==> src/rtl/pipeline_hazard_unit_if.sv <==
// Hazard-unit bundle: decoded ID fields and MEM branch in; stall, flushes,
// forwarding selects and performance counters out.
interface pipeline_hazard_unit_if #(
   parameter int REG_W = 5,
   parameter int DEPTH = 3,
   parameter int CNT_W = 32
);
   logic             id_valid;
   logic [REG_W-1:0] id_rs1;
   logic [REG_W-1:0] id_rs2;
   logic             id_rs1_used;
   logic             id_rs2_used;
   logic [REG_W-1:0] id_rd;
   logic             id_regwrite;
   logic             id_memread;
   logic             branch_taken;
   logic             stall;
   logic             flush_ifid;
   logic             flush_idex;
   logic             flush_exmem;
   logic [DEPTH-2:0] fwd_a;
   logic [DEPTH-2:0] fwd_b;
   logic [CNT_W-1:0] stall_count;
   logic [CNT_W-1:0] flush_count;
   logic [CNT_W-1:0] retire_count;

   modport master (
      output id_valid, id_rs1, id_rs2, id_rs1_used, id_rs2_used,
      output id_rd, id_regwrite, id_memread, branch_taken,
      input  stall, flush_ifid, flush_idex, flush_exmem,
      input  fwd_a, fwd_b, stall_count, flush_count, retire_count
   );

   modport slave (
      input  id_valid, id_rs1, id_rs2, id_rs1_used, id_rs2_used,
      input  id_rd, id_regwrite, id_memread, branch_taken,
      output stall, flush_ifid, flush_idex, flush_exmem,
      output fwd_a, fwd_b, stall_count, flush_count, retire_count
   );
endinterface

==> src/rtl/pipeline_hazard_unit.sv <==
// Hazard/interlock controller: shadow pipeline of in-flight regs, load-use or
// full interlock stall, MEM-resolved branch flush, EX forwarding, perf counters.
// Ports: clk, reset (sync, active-high), hz (slave side of the bundle).
module pipeline_hazard_unit #(
   parameter int REG_W    = 5,
   parameter int DEPTH    = 3,
   parameter int ZERO_REG = 31,
   parameter int FWD_EN   = 1,
   parameter int CNT_W    = 32
) (
   input  logic                  clk,
   input  logic                  reset,
   pipeline_hazard_unit_if.slave hz
);

   localparam logic [REG_W-1:0] ZR = REG_W'(ZERO_REG);

   typedef struct packed {
      logic             valid;
      logic [REG_W-1:0] rd;
      logic [REG_W-1:0] rs1;
      logic [REG_W-1:0] rs2;
      logic             rs1_used;
      logic             rs2_used;
      logic             regwrite;
      logic             memread;
   } entry_t;

   entry_t           ent_q [DEPTH];
   entry_t           ent_d [DEPTH];
   entry_t           id_ent;
   logic             hazard;
   logic             stall;
   logic             flush;
   logic [DEPTH-2:0] fwd_a;
   logic [DEPTH-2:0] fwd_b;
   logic [CNT_W-1:0] stall_cnt_q, stall_cnt_d;
   logic [CNT_W-1:0] flush_cnt_q, flush_cnt_d;
   logic [CNT_W-1:0] retire_cnt_q, retire_cnt_d;
   logic             unused_bits;

   function automatic logic hit(input logic             used,
                                input logic [REG_W-1:0] src,
                                input entry_t           e);
      return used && (src != ZR) && e.valid && e.regwrite && (e.rd == src);
   endfunction

   function automatic logic [CNT_W-1:0] sat_inc(input logic [CNT_W-1:0] c,
                                                input logic             en);
      return (en && (c != '1)) ? c + CNT_W'(1) : c;
   endfunction

   always_comb begin
      id_ent          = '0;
      id_ent.valid    = hz.id_valid;
      id_ent.rd       = hz.id_rd;
      id_ent.rs1      = hz.id_rs1;
      id_ent.rs2      = hz.id_rs2;
      id_ent.rs1_used = hz.id_rs1_used;
      id_ent.rs2_used = hz.id_rs2_used;
      id_ent.regwrite = hz.id_regwrite;
      id_ent.memread  = hz.id_memread;
   end

   // With forwarding only a load in EX needs a bubble; without it every
   // producer still ahead of WB does (WB is covered by write-first regfile).
   always_comb begin
      hazard = 1'b0;
      if (FWD_EN != 0) begin
         hazard = ent_q[0].memread &&
                  (hit(id_ent.rs1_used, id_ent.rs1, ent_q[0]) ||
                   hit(id_ent.rs2_used, id_ent.rs2, ent_q[0]));
      end else begin
         for (int j = 0; j < DEPTH-1; j++) begin
            hazard = hazard |
                     hit(id_ent.rs1_used, id_ent.rs1, ent_q[j]) |
                     hit(id_ent.rs2_used, id_ent.rs2, ent_q[j]);
         end
      end
   end

   assign stall = !reset && !hz.branch_taken && hz.id_valid && hazard;
   assign flush = !reset && hz.branch_taken;

   // Scan oldest to youngest so the youngest producer overwrites the select.
   always_comb begin
      fwd_a = '0;
      fwd_b = '0;
      if ((FWD_EN != 0) && !reset && ent_q[0].valid) begin
         for (int k = DEPTH-1; k >= 1; k--) begin
            if (hit(ent_q[0].rs1_used, ent_q[0].rs1, ent_q[k])) begin
               fwd_a        = '0;
               fwd_a[k-1]   = 1'b1;
            end
            if (hit(ent_q[0].rs2_used, ent_q[0].rs2, ent_q[k])) begin
               fwd_b        = '0;
               fwd_b[k-1]   = 1'b1;
            end
         end
      end
   end

   // A taken branch in MEM squashes both the ID and the EX instruction.
   always_comb begin
      ent_d[0] = (stall || hz.branch_taken || !hz.id_valid) ? '0 : id_ent;
      for (int i = 1; i < DEPTH; i++) begin
         ent_d[i] = ent_q[i-1];
      end
      if (hz.branch_taken) begin
         ent_d[1] = '0;
      end
      stall_cnt_d  = sat_inc(stall_cnt_q, stall);
      flush_cnt_d  = sat_inc(flush_cnt_q, hz.branch_taken);
      retire_cnt_d = sat_inc(retire_cnt_q, ent_q[DEPTH-1].valid);
   end

   always_comb begin
      unused_bits = 1'b0;
      for (int i = 0; i < DEPTH; i++) begin
         unused_bits = unused_bits ^ (^ent_q[i]);
      end
   end

   always_ff @(posedge clk) begin
      if (reset) begin
         for (int i = 0; i < DEPTH; i++) begin
            ent_q[i] <= '0;
         end
         stall_cnt_q  <= '0;
         flush_cnt_q  <= '0;
         retire_cnt_q <= '0;
      end else begin
         for (int i = 0; i < DEPTH; i++) begin
            ent_q[i] <= ent_d[i];
         end
         stall_cnt_q  <= stall_cnt_d;
         flush_cnt_q  <= flush_cnt_d;
         retire_cnt_q <= retire_cnt_d;
      end
   end

   assign hz.stall        = stall;
   assign hz.flush_ifid   = flush;
   assign hz.flush_idex   = flush;
   assign hz.flush_exmem  = flush;
   assign hz.fwd_a        = fwd_a;
   assign hz.fwd_b        = fwd_b;
   assign hz.stall_count  = stall_cnt_q;
   assign hz.flush_count  = flush_cnt_q;
   assign hz.retire_count = retire_cnt_q;

endmodule

==> src/flat_wrapper.sv <==
// flat-port wrapper written by rule: the top's interface ports become plain ports
module pipeline_hazard_unit_flat 
#(
   parameter int REG_W    = 5,
   parameter int DEPTH    = 3,
   parameter int ZERO_REG = 31,
   parameter int FWD_EN   = 1,
   parameter int CNT_W    = 32
)
  (clk, reset, hz_id_valid, hz_id_rs1, hz_id_rs2, hz_id_rs1_used, hz_id_rs2_used, hz_id_rd, hz_id_regwrite, hz_id_memread, hz_branch_taken, hz_stall, hz_flush_ifid, hz_flush_idex, hz_flush_exmem, hz_fwd_a, hz_fwd_b, hz_stall_count, hz_flush_count, hz_retire_count);
  pipeline_hazard_unit_if #(.REG_W(REG_W), .DEPTH(DEPTH), .CNT_W(CNT_W)) hz_i ();
  input  logic clk;
  input  logic reset;
  input wire logic [$bits(hz_i.id_valid)-1:0] hz_id_valid;
  input wire logic [$bits(hz_i.id_rs1)-1:0] hz_id_rs1;
  input wire logic [$bits(hz_i.id_rs2)-1:0] hz_id_rs2;
  input wire logic [$bits(hz_i.id_rs1_used)-1:0] hz_id_rs1_used;
  input wire logic [$bits(hz_i.id_rs2_used)-1:0] hz_id_rs2_used;
  input wire logic [$bits(hz_i.id_rd)-1:0] hz_id_rd;
  input wire logic [$bits(hz_i.id_regwrite)-1:0] hz_id_regwrite;
  input wire logic [$bits(hz_i.id_memread)-1:0] hz_id_memread;
  input wire logic [$bits(hz_i.branch_taken)-1:0] hz_branch_taken;
  output wire logic [$bits(hz_i.stall)-1:0] hz_stall;
  output wire logic [$bits(hz_i.flush_ifid)-1:0] hz_flush_ifid;
  output wire logic [$bits(hz_i.flush_idex)-1:0] hz_flush_idex;
  output wire logic [$bits(hz_i.flush_exmem)-1:0] hz_flush_exmem;
  output wire logic [$bits(hz_i.fwd_a)-1:0] hz_fwd_a;
  output wire logic [$bits(hz_i.fwd_b)-1:0] hz_fwd_b;
  output wire logic [$bits(hz_i.stall_count)-1:0] hz_stall_count;
  output wire logic [$bits(hz_i.flush_count)-1:0] hz_flush_count;
  output wire logic [$bits(hz_i.retire_count)-1:0] hz_retire_count;
  assign hz_i.id_valid = hz_id_valid;
  assign hz_i.id_rs1 = hz_id_rs1;
  assign hz_i.id_rs2 = hz_id_rs2;
  assign hz_i.id_rs1_used = hz_id_rs1_used;
  assign hz_i.id_rs2_used = hz_id_rs2_used;
  assign hz_i.id_rd = hz_id_rd;
  assign hz_i.id_regwrite = hz_id_regwrite;
  assign hz_i.id_memread = hz_id_memread;
  assign hz_i.branch_taken = hz_branch_taken;
  assign hz_stall = hz_i.stall;
  assign hz_flush_ifid = hz_i.flush_ifid;
  assign hz_flush_idex = hz_i.flush_idex;
  assign hz_flush_exmem = hz_i.flush_exmem;
  assign hz_fwd_a = hz_i.fwd_a;
  assign hz_fwd_b = hz_i.fwd_b;
  assign hz_stall_count = hz_i.stall_count;
  assign hz_flush_count = hz_i.flush_count;
  assign hz_retire_count = hz_i.retire_count;
  pipeline_hazard_unit #(.REG_W(REG_W), .DEPTH(DEPTH), .ZERO_REG(ZERO_REG), .FWD_EN(FWD_EN), .CNT_W(CNT_W)) u_core (.clk(clk), .reset(reset), .hz(hz_i));
endmodule
==> config.mk <==
export PLATFORM = asap7
export DESIGN_NAME = pipeline_hazard_unit_flat
export DESIGN_NICKNAME = d
export VERILOG_FILES = /design/src/rtl/pipeline_hazard_unit_if.sv /design/src/rtl/pipeline_hazard_unit.sv /design/src/flat_wrapper.sv
export SDC_FILE = /design/constraint.sdc
export NUM_CORES = 1
export LEC_CHECK = 0
export BUFFER_PORTS_ARGS = -buffer_cell BUFx2_ASAP7_75t_R
export CAP_MARGIN = 20
export CORE_MARGIN = 2.5
export CORE_UTILIZATION = 30
export CORNER = TC
export DETAILED_ROUTE_END_ITERATION = 8
export GPL_TIMING_DRIVEN = 0
export PLACE_DENSITY = 0.58
export SLEW_MARGIN = 0
export SYNTH_ARGS = -nofsm -noshare
export SYNTH_HDL_FRONTEND = slang
export SYNTH_SLANG_ARGS = --single-unit
export TNS_END_PERCENT = 30
==> constraint.sdc <==
# times in ps, capacitances in fF
create_clock -name clk -period 350 [get_ports clk]
set_clock_uncertainty 20 [all_clocks]
set_input_delay 35 -clock clk [delete_from_list [all_inputs] [get_ports clk]]
set_output_delay 35 -clock clk [all_outputs]
set_load 1 [all_outputs]
==> results of run 1 <==
[per-layer routing]
| layer | GRT usage, % | part of all wire (%) |
|---|---|---|
| M3 | 11.6 | 47 |
| M4 | 2.63 | 9.5 |
| M2 | 12.7 | 39 |
| M7 | 0 | 0 |
| M6 | 0 | 0 |
| M5 | 1.91 | 4.2 |
[layout by cell type (no fill, tap or decap), types with 24 or more instances in the layout]
master | synthesis | final
NOR2x1 | 34 | 34
XNOR2x2 | 43 | 43
INVx1 | 113 | 111
BUFx3 | 0 | 48
AO21x1 | 31 | 31
OR4x1 | 38 | 38
DFFHQNx1 | 130 | 130
AND2x2 | 46 | 46
OR3x1 | 36 | 36
BUFx2 | 24 | 212
AND3x1 | 50 | 46
OA21x2 | 24 | 24
[per-stage QoR]
stage	setup TNS (ps)	worst slack [ps]
6_report	-126	-35.7
3_5_place_dp	-1605	-71.2
3_3_place_gp	-1618	-71.4
2_1_floorplan	-498	-43.5
4_1_cts	-334	-44.6
5_1_grt	-325	-51.3
[cells in the mapped netlist, drive strengths merged (2+ instances only)]
| cell | n |
|---|---|
| DFFHQN | 130 |
| INV | 113 |
| AND3 | 51 |
| AND2 | 46 |
| XNOR2 | 43 |
| OR4 | 38 |
| OR3 | 37 |
| NOR2 | 34 |
| AO21 | 31 |
| BUF | 27 |
| NAND2 | 25 |
| AND4 | 24 |
| OA21 | 24 |
| NOR3 | 16 |
| OR2 | 14 |
| OA211 | 12 |
| OAI21 | 12 |
| OR5 | 10 |
| AND5 | 8 |
| AOI21 | 8 |
| XOR2 | 8 |
| AOI211 | 7 |
| OA31 | 4 |
| NAND3 | 2 |
[tightest hold or removal path: cells and delay by family]
family | cells | cell delay [ps]
buffers and inverters | 4 | 71
and+or+nand+nor | 1 | 18
[power by group through the flow]
stage	registers (mW)	clock network [mW]	logic, mW
2_1_floorplan	0.461	0	0.0265
3_3_place_gp	0.462	0	0.0393
3_5_place_dp	0.462	0	0.0395
4_1_cts	0.448	0.504	0.0526
5_1_grt	0.447	0.518	0.0553
6_report	0.448	0.498	0.0523
[repair_timing]
item | CTS | global route
setup buffers | 26 | 20
pin swaps | 17 | 13
hold buffers | 73 | 0
endpoints found under the hold margin | 25 | 0
resized for setup | 30 | 13
gates cloned | 2 | 0
endpoints found under the setup margin | 61 | 49
[final timing paths]
path / startpoint / slack, ps / end
worst max-delay path: u_core.ent_q[0][18]$_SDFF_PP0_ / -36 / hz_stall
worst min-delay path: hz_id_rs1[3] / 7 / u_core.ent_q[0][12]$_SDFF_PP0_
worst max register to register: u_core.hz.stall_count[28]$_SDFFE_PP0P_ / -13 / u_core.hz.stall_count[10]$_SDFFE_PP0P_
worst min register to register: u_core.ent_q[0][1]$_SDFF_PP0_ / 33 / u_core.ent_q[0][21]$_SDFF_PP0_
[cell families (layout without fill, tap and decap cells)]
logic type      after synthesis  after routing  synth area share [%]
simple gates                305            305                  31.4
buf+inv                     140            416                  7.60
flops                       130            130                  40.4
compound gates               99             99                  11.9
xor+xnor                     51             51                  8.71
[area by class of cell]
type	count	area (µm²)	area share [%]
buffer	26	2.49	2.02
clock buffer	26	5.28	4.29
clock inverter	5	0.365	0.296
inverter	113	4.97	4.04
multi-input combinational	455	49.5	40.2
sequential	130	37.9	30.8
tap	128	3.73	3.03
timing repair buffer	246	18.9	15.4
[sequential cells by signal, indices dropped and copies added, names as in the netlist]
register	flops
u_core.hz.retire_count	32
u_core.hz.flush_count	32
u_core.ent_q	34
u_core.hz.stall_count	32
==> metrics.txt, run 1 <==
Slowest cell on crit path DFFHQNx1; Netlist cell types 28; # fillers 1558; Finished Layout Cells 1129; core area 304 µm²; r2r worst-path depth 7; top post-synthesis cells by area DFFHQNx1 (40%), XNOR2x2 (7.3%), INVx1 (5.3%); period utilisation layout 110%; Max stage delay on crit path 63 ps; clock power share 49.9%; final hold vios 0; clock root buffer BUFx4; Starting Density 30.9%; Worst IR Drop VDD 2620 µV; Inserted Clock Buffers 17; all-layer global routing usage 5.91%; P_int 0.789 mW; Routed WL 2540 µm; Hold Path Stages 5; Final Util 40.5%; HPWL Detailed 1900 µm; wire length on M3 1190 µm; crit end category primary output; 1st-iter DRT viols 140; sequential share of the synthesized area 40.4%; crit path DAT 331 ps; CTS tree done; crit path kind flop to primary output; Worst-path clk slew 15 ps; vias in the first global route 6984; Cell Area, Placed 107 µm²; # port buffers 126; Sw Ratio 20.9%; die area 515 µm²; MaxCap Viol Count 0; Sink Count 130; Comb pwr share 5.2%; largest net degree at the start of global routing 17; drt pass-1 iters 4; fin nets 1012; Critical path buffers and inverters 3; max-slew violations 0; CP Max Fanout 4; ANT nets after route 0; Data required, critical path 295 ps; WL M2 1000 µm; DRC Markers 0; share of cells above drive strength 1 47.0%; Yosys top cell by area DFFHQNx1; post-synth top area share 40.4%; Max clock buf depth 2; Net Switching 0.209 mW; Final WS setup -35.7 ps; CP Depth 7; Mapped Avg Cell Area 0.129 µm²; HP Class primary input to flop; grt total ovfl 0; area grow syn2layout 31.2%; status complete, but fails checks; final setup vio count 18; most common flop cell mapped by yosys DFFHQNx1; WL/cell 2.25 µm; Slew HR 71.7%; Post-Synthesis Cell Area 93.9 µm²; fin area 123 µm²; failing checks setup timing; Die Width 22.7 µm; n_diodes 0; H-tree depth 4; CP most frequent cell BUFx6f; gpl congestion 0.548; Syn Nets 748; flops & latches, synth 130; Leakage Power 127 nW; via count 7403; RSZ-0062 raised after global routing true; dpl cells 979; sequential share of power 44.9%; Clk Latency, worst-skew pair 87 ps; Syn Inst Count 725; FP Rows 64; Max Fclk 2590 MHz; CP delay by family, top simple AND/OR/NAND/NOR gates; total power 0.998 mW; first-pass GRT wire length 3800 µm; Yosys warning count 2; Least-Margin Pin Slew 90.5 ps; Die Span Y 22.7 µm; Hold WS 7.34 ps; Tmin final 386 ps; ys async rst share 0%; Power per Cell Area 8100 nW/µm²; DR vias/cell 6.56; Setup crit start kind flop; I/O pin total 127; M4 WL post-DR 242 µm; crit path cell chain XOR2x2, AND5x1, AND3x2, OAI21x1, INVx2, BUFx6f, BUFx6f
No activity file was read; power rests on OpenSTA's default activity.
==> run 2: changes to the inputs <==
--- a/config.mk
+++ b/config.mk
@@ -12,7 +12,7 @@
 export CORNER = TC
 export DETAILED_ROUTE_END_ITERATION = 8
 export GPL_TIMING_DRIVEN = 0
-export PLACE_DENSITY = 0.58
+export PLACE_DENSITY = 0.57
 export SLEW_MARGIN = 0
 export SYNTH_ARGS = -nofsm -noshare
 export SYNTH_HDL_FRONTEND = slang
==> constraint.sdc (replaced) <==
# times in ps, capacitances in fF
create_clock -name clk -period 460 [get_ports clk]
set_clock_uncertainty 20 [all_clocks]
set_input_delay 46 -clock clk [delete_from_list [all_inputs] [get_ports clk]]
set_output_delay 46 -clock clk [all_outputs]
set_load 1 [all_outputs]
==> metrics.txt, run 2 (synthesis results as in run 1) <==
die area 515 µm²; clock power share 53.9%; # port buffers 126; crit end category primary output; sequential share of power 41.6%; grt total ovfl 0; CP Max Fanout 17; largest net degree at the start of global routing 18; Finished Layout Cells 1070; FF-to-FF Start u_core.hz.stall_count[0]$_SDFFE_PP0P_; drt pass-1 iters 2; Slew HR 72.9%; Worst IR Drop VDD 2230 µV; Power per Cell Area 6940 nW/µm²; MaxCap Viol Count 0; final hold vios 0; P_int 0.651 mW; vias in the first global route 6623; Die Width 22.7 µm; via count 7060; RSZ-0062 raised after global routing false; largest register by flop count u_core.ent_q; H-tree depth 4; fin nets 952; Max clock buf depth 2; R2R Setup Slk 37 ps; Comb pwr share 4.5%; DRC Markers 0; Die Span Y 22.7 µm; TNS Setup 0 ps; area grow syn2layout 25.6%; all-layer global routing usage 5.61%; Final WS setup 18.7 ps; crit path kind flop to primary output; Data required, critical path 394 ps; pre-CTS setup slack 36.9 ps; Least-Margin Pin Slew 86.8 ps; Sink Count 130; FP Rows 64; Inserted Clock Buffers 17; Sw Ratio 20.4%; Cell Area, Placed 107 µm²; Worst Setup SP u_core.ent_q[0][17]$_SDFF_PP0_; 1st-iter DRT viols 121; core area 304 µm²; Tmin final 441 ps; WL/cell 2.25 µm; status complete, no violations; Routed WL 2410 µm; commonest non-fill, non-tap cell in the layout BUFx2; clock root buffer BUFx4; share of cells above drive strength 1 42.3%; M4 WL post-DR 245 µm; most frequent cells in the layout BUFx2 (210), DFFHQNx1 (130), INVx1 (112); Setup crit start kind flop; fin area 118 µm²; gpl congestion 0.543; final setup vio count 0; Max Fclk 2270 MHz; Net Switching 0.167 mW; I/O pin total 127; CTS tree done; ANT nets after route 0; n_diodes 0; Worst-path clk slew 16 ps; Reg2Reg Capture Point u_core.hz.stall_count[10]$_SDFFE_PP0P_; first-pass GRT wire length 3610 µm; Clk Latency, worst-skew pair 85 ps; DR vias/cell 6.60; WL M2 968 µm; crit path DAT 375 ps; HP Class primary input to flop; dpl cells 979; period utilisation layout 95.9%; max-slew violations 0; HPWL Detailed 1890 µm; max reg flops 34; Leakage Power 116 nW; Starting Density 30.9%; wire length on M3 1090 µm; Hold WS 4.13 ps; Critical path destination hz_stall; r2r worst-path depth 8
==> run 2: cell type report <==
type | instances | area (µm²)
Fill cell | 1527 | 186
Sequential cell | 130 | 37.9
Timing Repair Buffer | 186 | 13.6
Clock buffer | 27 | 6.27
Tap cell | 128 | 3.73
Inverter | 113 | 4.99
Clock inverter | 5 | 0.452
Multi-Input combinational cell | 455 | 48.8
Buffer | 26 | 2.11
==> run 2: worst max-delay path: stages, from the launching register on <==
cell and delay (ps):
DFFHQNx1 66, XOR2x2 41, AND5x1 40, AND4x1 43
OAI21x1 33, INVx4 33, BUFx2 28
==> run 2: power groups by stage <==
stage	combinational [mW]	clock [mW]	sequential [mW]
2_1_floorplan	0.0202	0	0.351
3_3_place_gp	0.0299	0	0.352
3_5_place_dp	0.0301	0	0.352
4_1_cts	0.0373	0.447	0.341
5_1_grt	0.0387	0.458	0.340
6_report	0.0365	0.441	0.341
==> run 2: metal layers <==
metal	track usage [%]	vias to the layer above	part of all wire, %
M7	0	-	0
M2	12.3	3770	40
M3	10.7	344	45
M5	1.89	2	4.4
M4	2.55	82	10
M6	0	0	0
M1	-	2862	-
==> run 2: how the worst min path moves through the flow <==
stage / startpoint / to / slack [ps] / cells past startpoint
final: reset / u_core.ent_q[0][39]$_SDFF_PP0_ / 4 / 4
after global routing: hz_id_valid / u_core.ent_q[0][19]$_SDFF_PP0_ / 4 / 4
after CTS: hz_id_valid / u_core.ent_q[0][19]$_SDFF_PP0_ / 3 / 4
after detailed placement: u_core.ent_q[0][21]$_SDFF_PP0_ / u_core.ent_q[0][41]$_SDFF_PP0_ / 36 / 1
after global placement: u_core.ent_q[0][1]$_SDFF_PP0_ / u_core.ent_q[0][21]$_SDFF_PP0_ / 35 / 1
after floorplan: hz_id_memread / u_core.ent_q[0][0]$_SDFF_PP0_ / 33 / 1
==> run 2: stage by stage <==
| stage | util (%) | total power [mW] |
|---|---|---|
| after floorplan | - | 0.371 |
| after global placement | 35.1 | 0.381 |
| after detailed placement | 35.1 | 0.382 |
| after CTS | 38.7 | 0.825 |
| after global routing | 38.7 | 0.836 |
| final | 38.7 | 0.818 |
==> run 2: timing repair <==
item | CTS | global route
cloned | 0 | 0
hold buffers | 60 | 0
gates resized for setup | 2 | 1
hold endpoints to repair | 22 | 0
setup buffers | 0 | 0
setup endpoints to repair | 1 | 1
==> run 3: changes to the inputs <==
==> constraint.sdc (replaced) <==
# times in ps, capacitances in fF
create_clock -name clk -period 470 [get_ports clk]
set_clock_uncertainty 20 [all_clocks]
set_input_delay 47 -clock clk [delete_from_list [all_inputs] [get_ports clk]]
set_output_delay 47 -clock clk [all_outputs]
set_load 1 [all_outputs]
==> metrics.txt, run 3 (synthesis results as in run 1) <==
DR vias/cell 6.60; Clk Latency, worst-skew pair 85 ps; Reg2Reg Capture Point u_core.hz.stall_count[10]$_SDFFE_PP0P_; FP Rows 64; postcts setup bufs 0; total power 0.801 mW; sequential share of power 41.6%; largest net degree at the start of global routing 18; R2R Setup Slk 47 ps; Worst Setup SP u_core.ent_q[0][17]$_SDFF_PP0_; n_diodes 0; commonest non-fill, non-tap cell in the layout BUFx2; Comb pwr share 4.5%; Leakage Power 115 nW; grt total ovfl 0; Critical path destination hz_stall; most frequent cells in the layout BUFx2 (210), DFFHQNx1 (130), INVx1 (112); RSZ-0062 raised after global routing false; core area 304 µm²; DRC Markers 0; Power per Cell Area 6800 nW/µm²; Die Span Y 22.7 µm; Finished Layout Cells 1070; max-slew violations 0; P_int 0.637 mW; Net Switching 0.163 mW; Inserted Clock Buffers 17; CP Max Fanout 17; Die Width 22.7 µm; # port buffers 126; Sw Ratio 20.4%; final setup vio count 0; WL/cell 2.25 µm; Data required, critical path 403 ps; H-tree depth 4; r2r worst-path depth 8; die area 515 µm²; drt pass-1 iters 2; Slew HR 72.9%; HP Class primary input to flop; ANT nets after route 0; clock root buffer BUFx4; period utilisation layout 95.0%; Tmin final 447 ps; all-layer global routing usage 5.61%; HPWL Detailed 1890 µm; largest register by flop count u_core.ent_q; crit path kind flop to primary output; Worst-path clk slew 16 ps; Max Fclk 2240 MHz; area grow syn2layout 25.5%; FF-to-FF Start u_core.hz.stall_count[0]$_SDFFE_PP0P_; Sink Count 130; Starting Density 30.9%; vias in the first global route 6623; share of cells above drive strength 1 42.3%; Worst IR Drop VDD 2180 µV; crit end category primary output; gpl congestion 0.543; fin nets 952; Setup crit start kind flop; Routed WL 2410 µm; crit path DAT 380 ps; 1st-iter DRT viols 121; I/O pin total 127; status complete, no violations; dpl cells 979; first-pass GRT wire length 3610 µm; via count 7060; TNS Setup 0 ps; Least-Margin Pin Slew 86.8 ps; # fillers 1528; MaxCap Viol Count 0; max reg flops 34; CTS tree done; clock power share 53.9%; final hold vios 0; Max clock buf depth 2
## run 3: changes by cell type in the layout (fill, tap and decap cells not counted)
cell   before  now
INVx3       2    3
INVx4       1    0
## run 3: power groups by stage
| stage | Clock, mW | Sequential [mW] | Combinational (mW) |
|---|---|---|---|
| after floorplan | 0 | 0.344 | 0.0197 |
| after global placement | 0 | 0.344 | 0.0293 |
| after detailed placement | 0 | 0.344 | 0.0294 |
| after CTS | 0.437 | 0.334 | 0.0365 |
| after global routing | 0.448 | 0.333 | 0.0378 |
| final | 0.432 | 0.334 | 0.0357 |
## run 3: critical path, cell delays in order (launching register included)
cell and delay (ps):
DFFHQNx1 66, XOR2x2 41, AND5x1 40, AND4x1 43, OAI21x1 32, INVx3 37
BUFx2 30
## run 3: layout make-up
| type | instances | area (µm²) | area share [%] |
|---|---|---|---|
| Tap cell | 128 | 3.73 | 3.17 |
| Clock buffer | 27 | 6.27 | 5.32 |
| Buffer | 26 | 2.11 | 1.79 |
| Sequential cell | 130 | 37.9 | 32.2 |
| Inverter | 113 | 4.97 | 4.22 |
| Timing Repair Buffer | 186 | 13.6 | 11.5 |
| Multi-Input combinational cell | 455 | 48.8 | 41.4 |
| Clock inverter | 5 | 0.452 | 0.384 |
## run 3: worst min path at each step
stage	from	slack, ps	depth (start not counted)	end
after floorplan	u_core.ent_q[0][1]$_SDFF_PP0_	34	1	u_core.ent_q[0][21]$_SDFF_PP0_
after global placement	u_core.ent_q[0][1]$_SDFF_PP0_	35	1	u_core.ent_q[0][21]$_SDFF_PP0_
after detailed placement	u_core.ent_q[0][21]$_SDFF_PP0_	36	1	u_core.ent_q[0][41]$_SDFF_PP0_
after CTS	hz_id_valid	4	4	u_core.ent_q[0][19]$_SDFF_PP0_
after global routing	hz_id_valid	5	4	u_core.ent_q[0][19]$_SDFF_PP0_
final	reset	5	4	u_core.ent_q[0][39]$_SDFF_PP0_
## run 3: routing by layer
layer	wire [µm]	vias up	part of all wire [%]	global-route usage [%]
M7	0	-	0	0
M6	0	0	0	0
M5	107	2	4.4	1.89
M4	245	82	10	2.55
M3	1090	344	45	10.7
M2	968	3770	40	12.3
M1	-	2862	-	-
## run 3: metrics by stage
| stage | utilization [%] | hold WS [ps] | instance area, µm² | worst slack [ps] |
|---|---|---|---|---|
| final | 38.7 | 5.13 | 118 | 23.5 |
| after global routing | 38.7 | 5.29 | 118 | 6.19 |
| after CTS | 38.7 | 3.55 | 118 | 6.02 |
| after detailed placement | 35.1 | 36.2 | 107 | 46.9 |
| after global placement | 35.1 | 35.2 | 107 | 48.3 |
| after floorplan | - | 33.7 | 93.9 | 76.5 |
## run 3: what timing repair did
item	CTS	global route
pin swaps	0	0
hold buffers	60	0
endpoints found under the hold margin	22	0
setup endpoints to repair	1	1
gates resized for setup	1	1
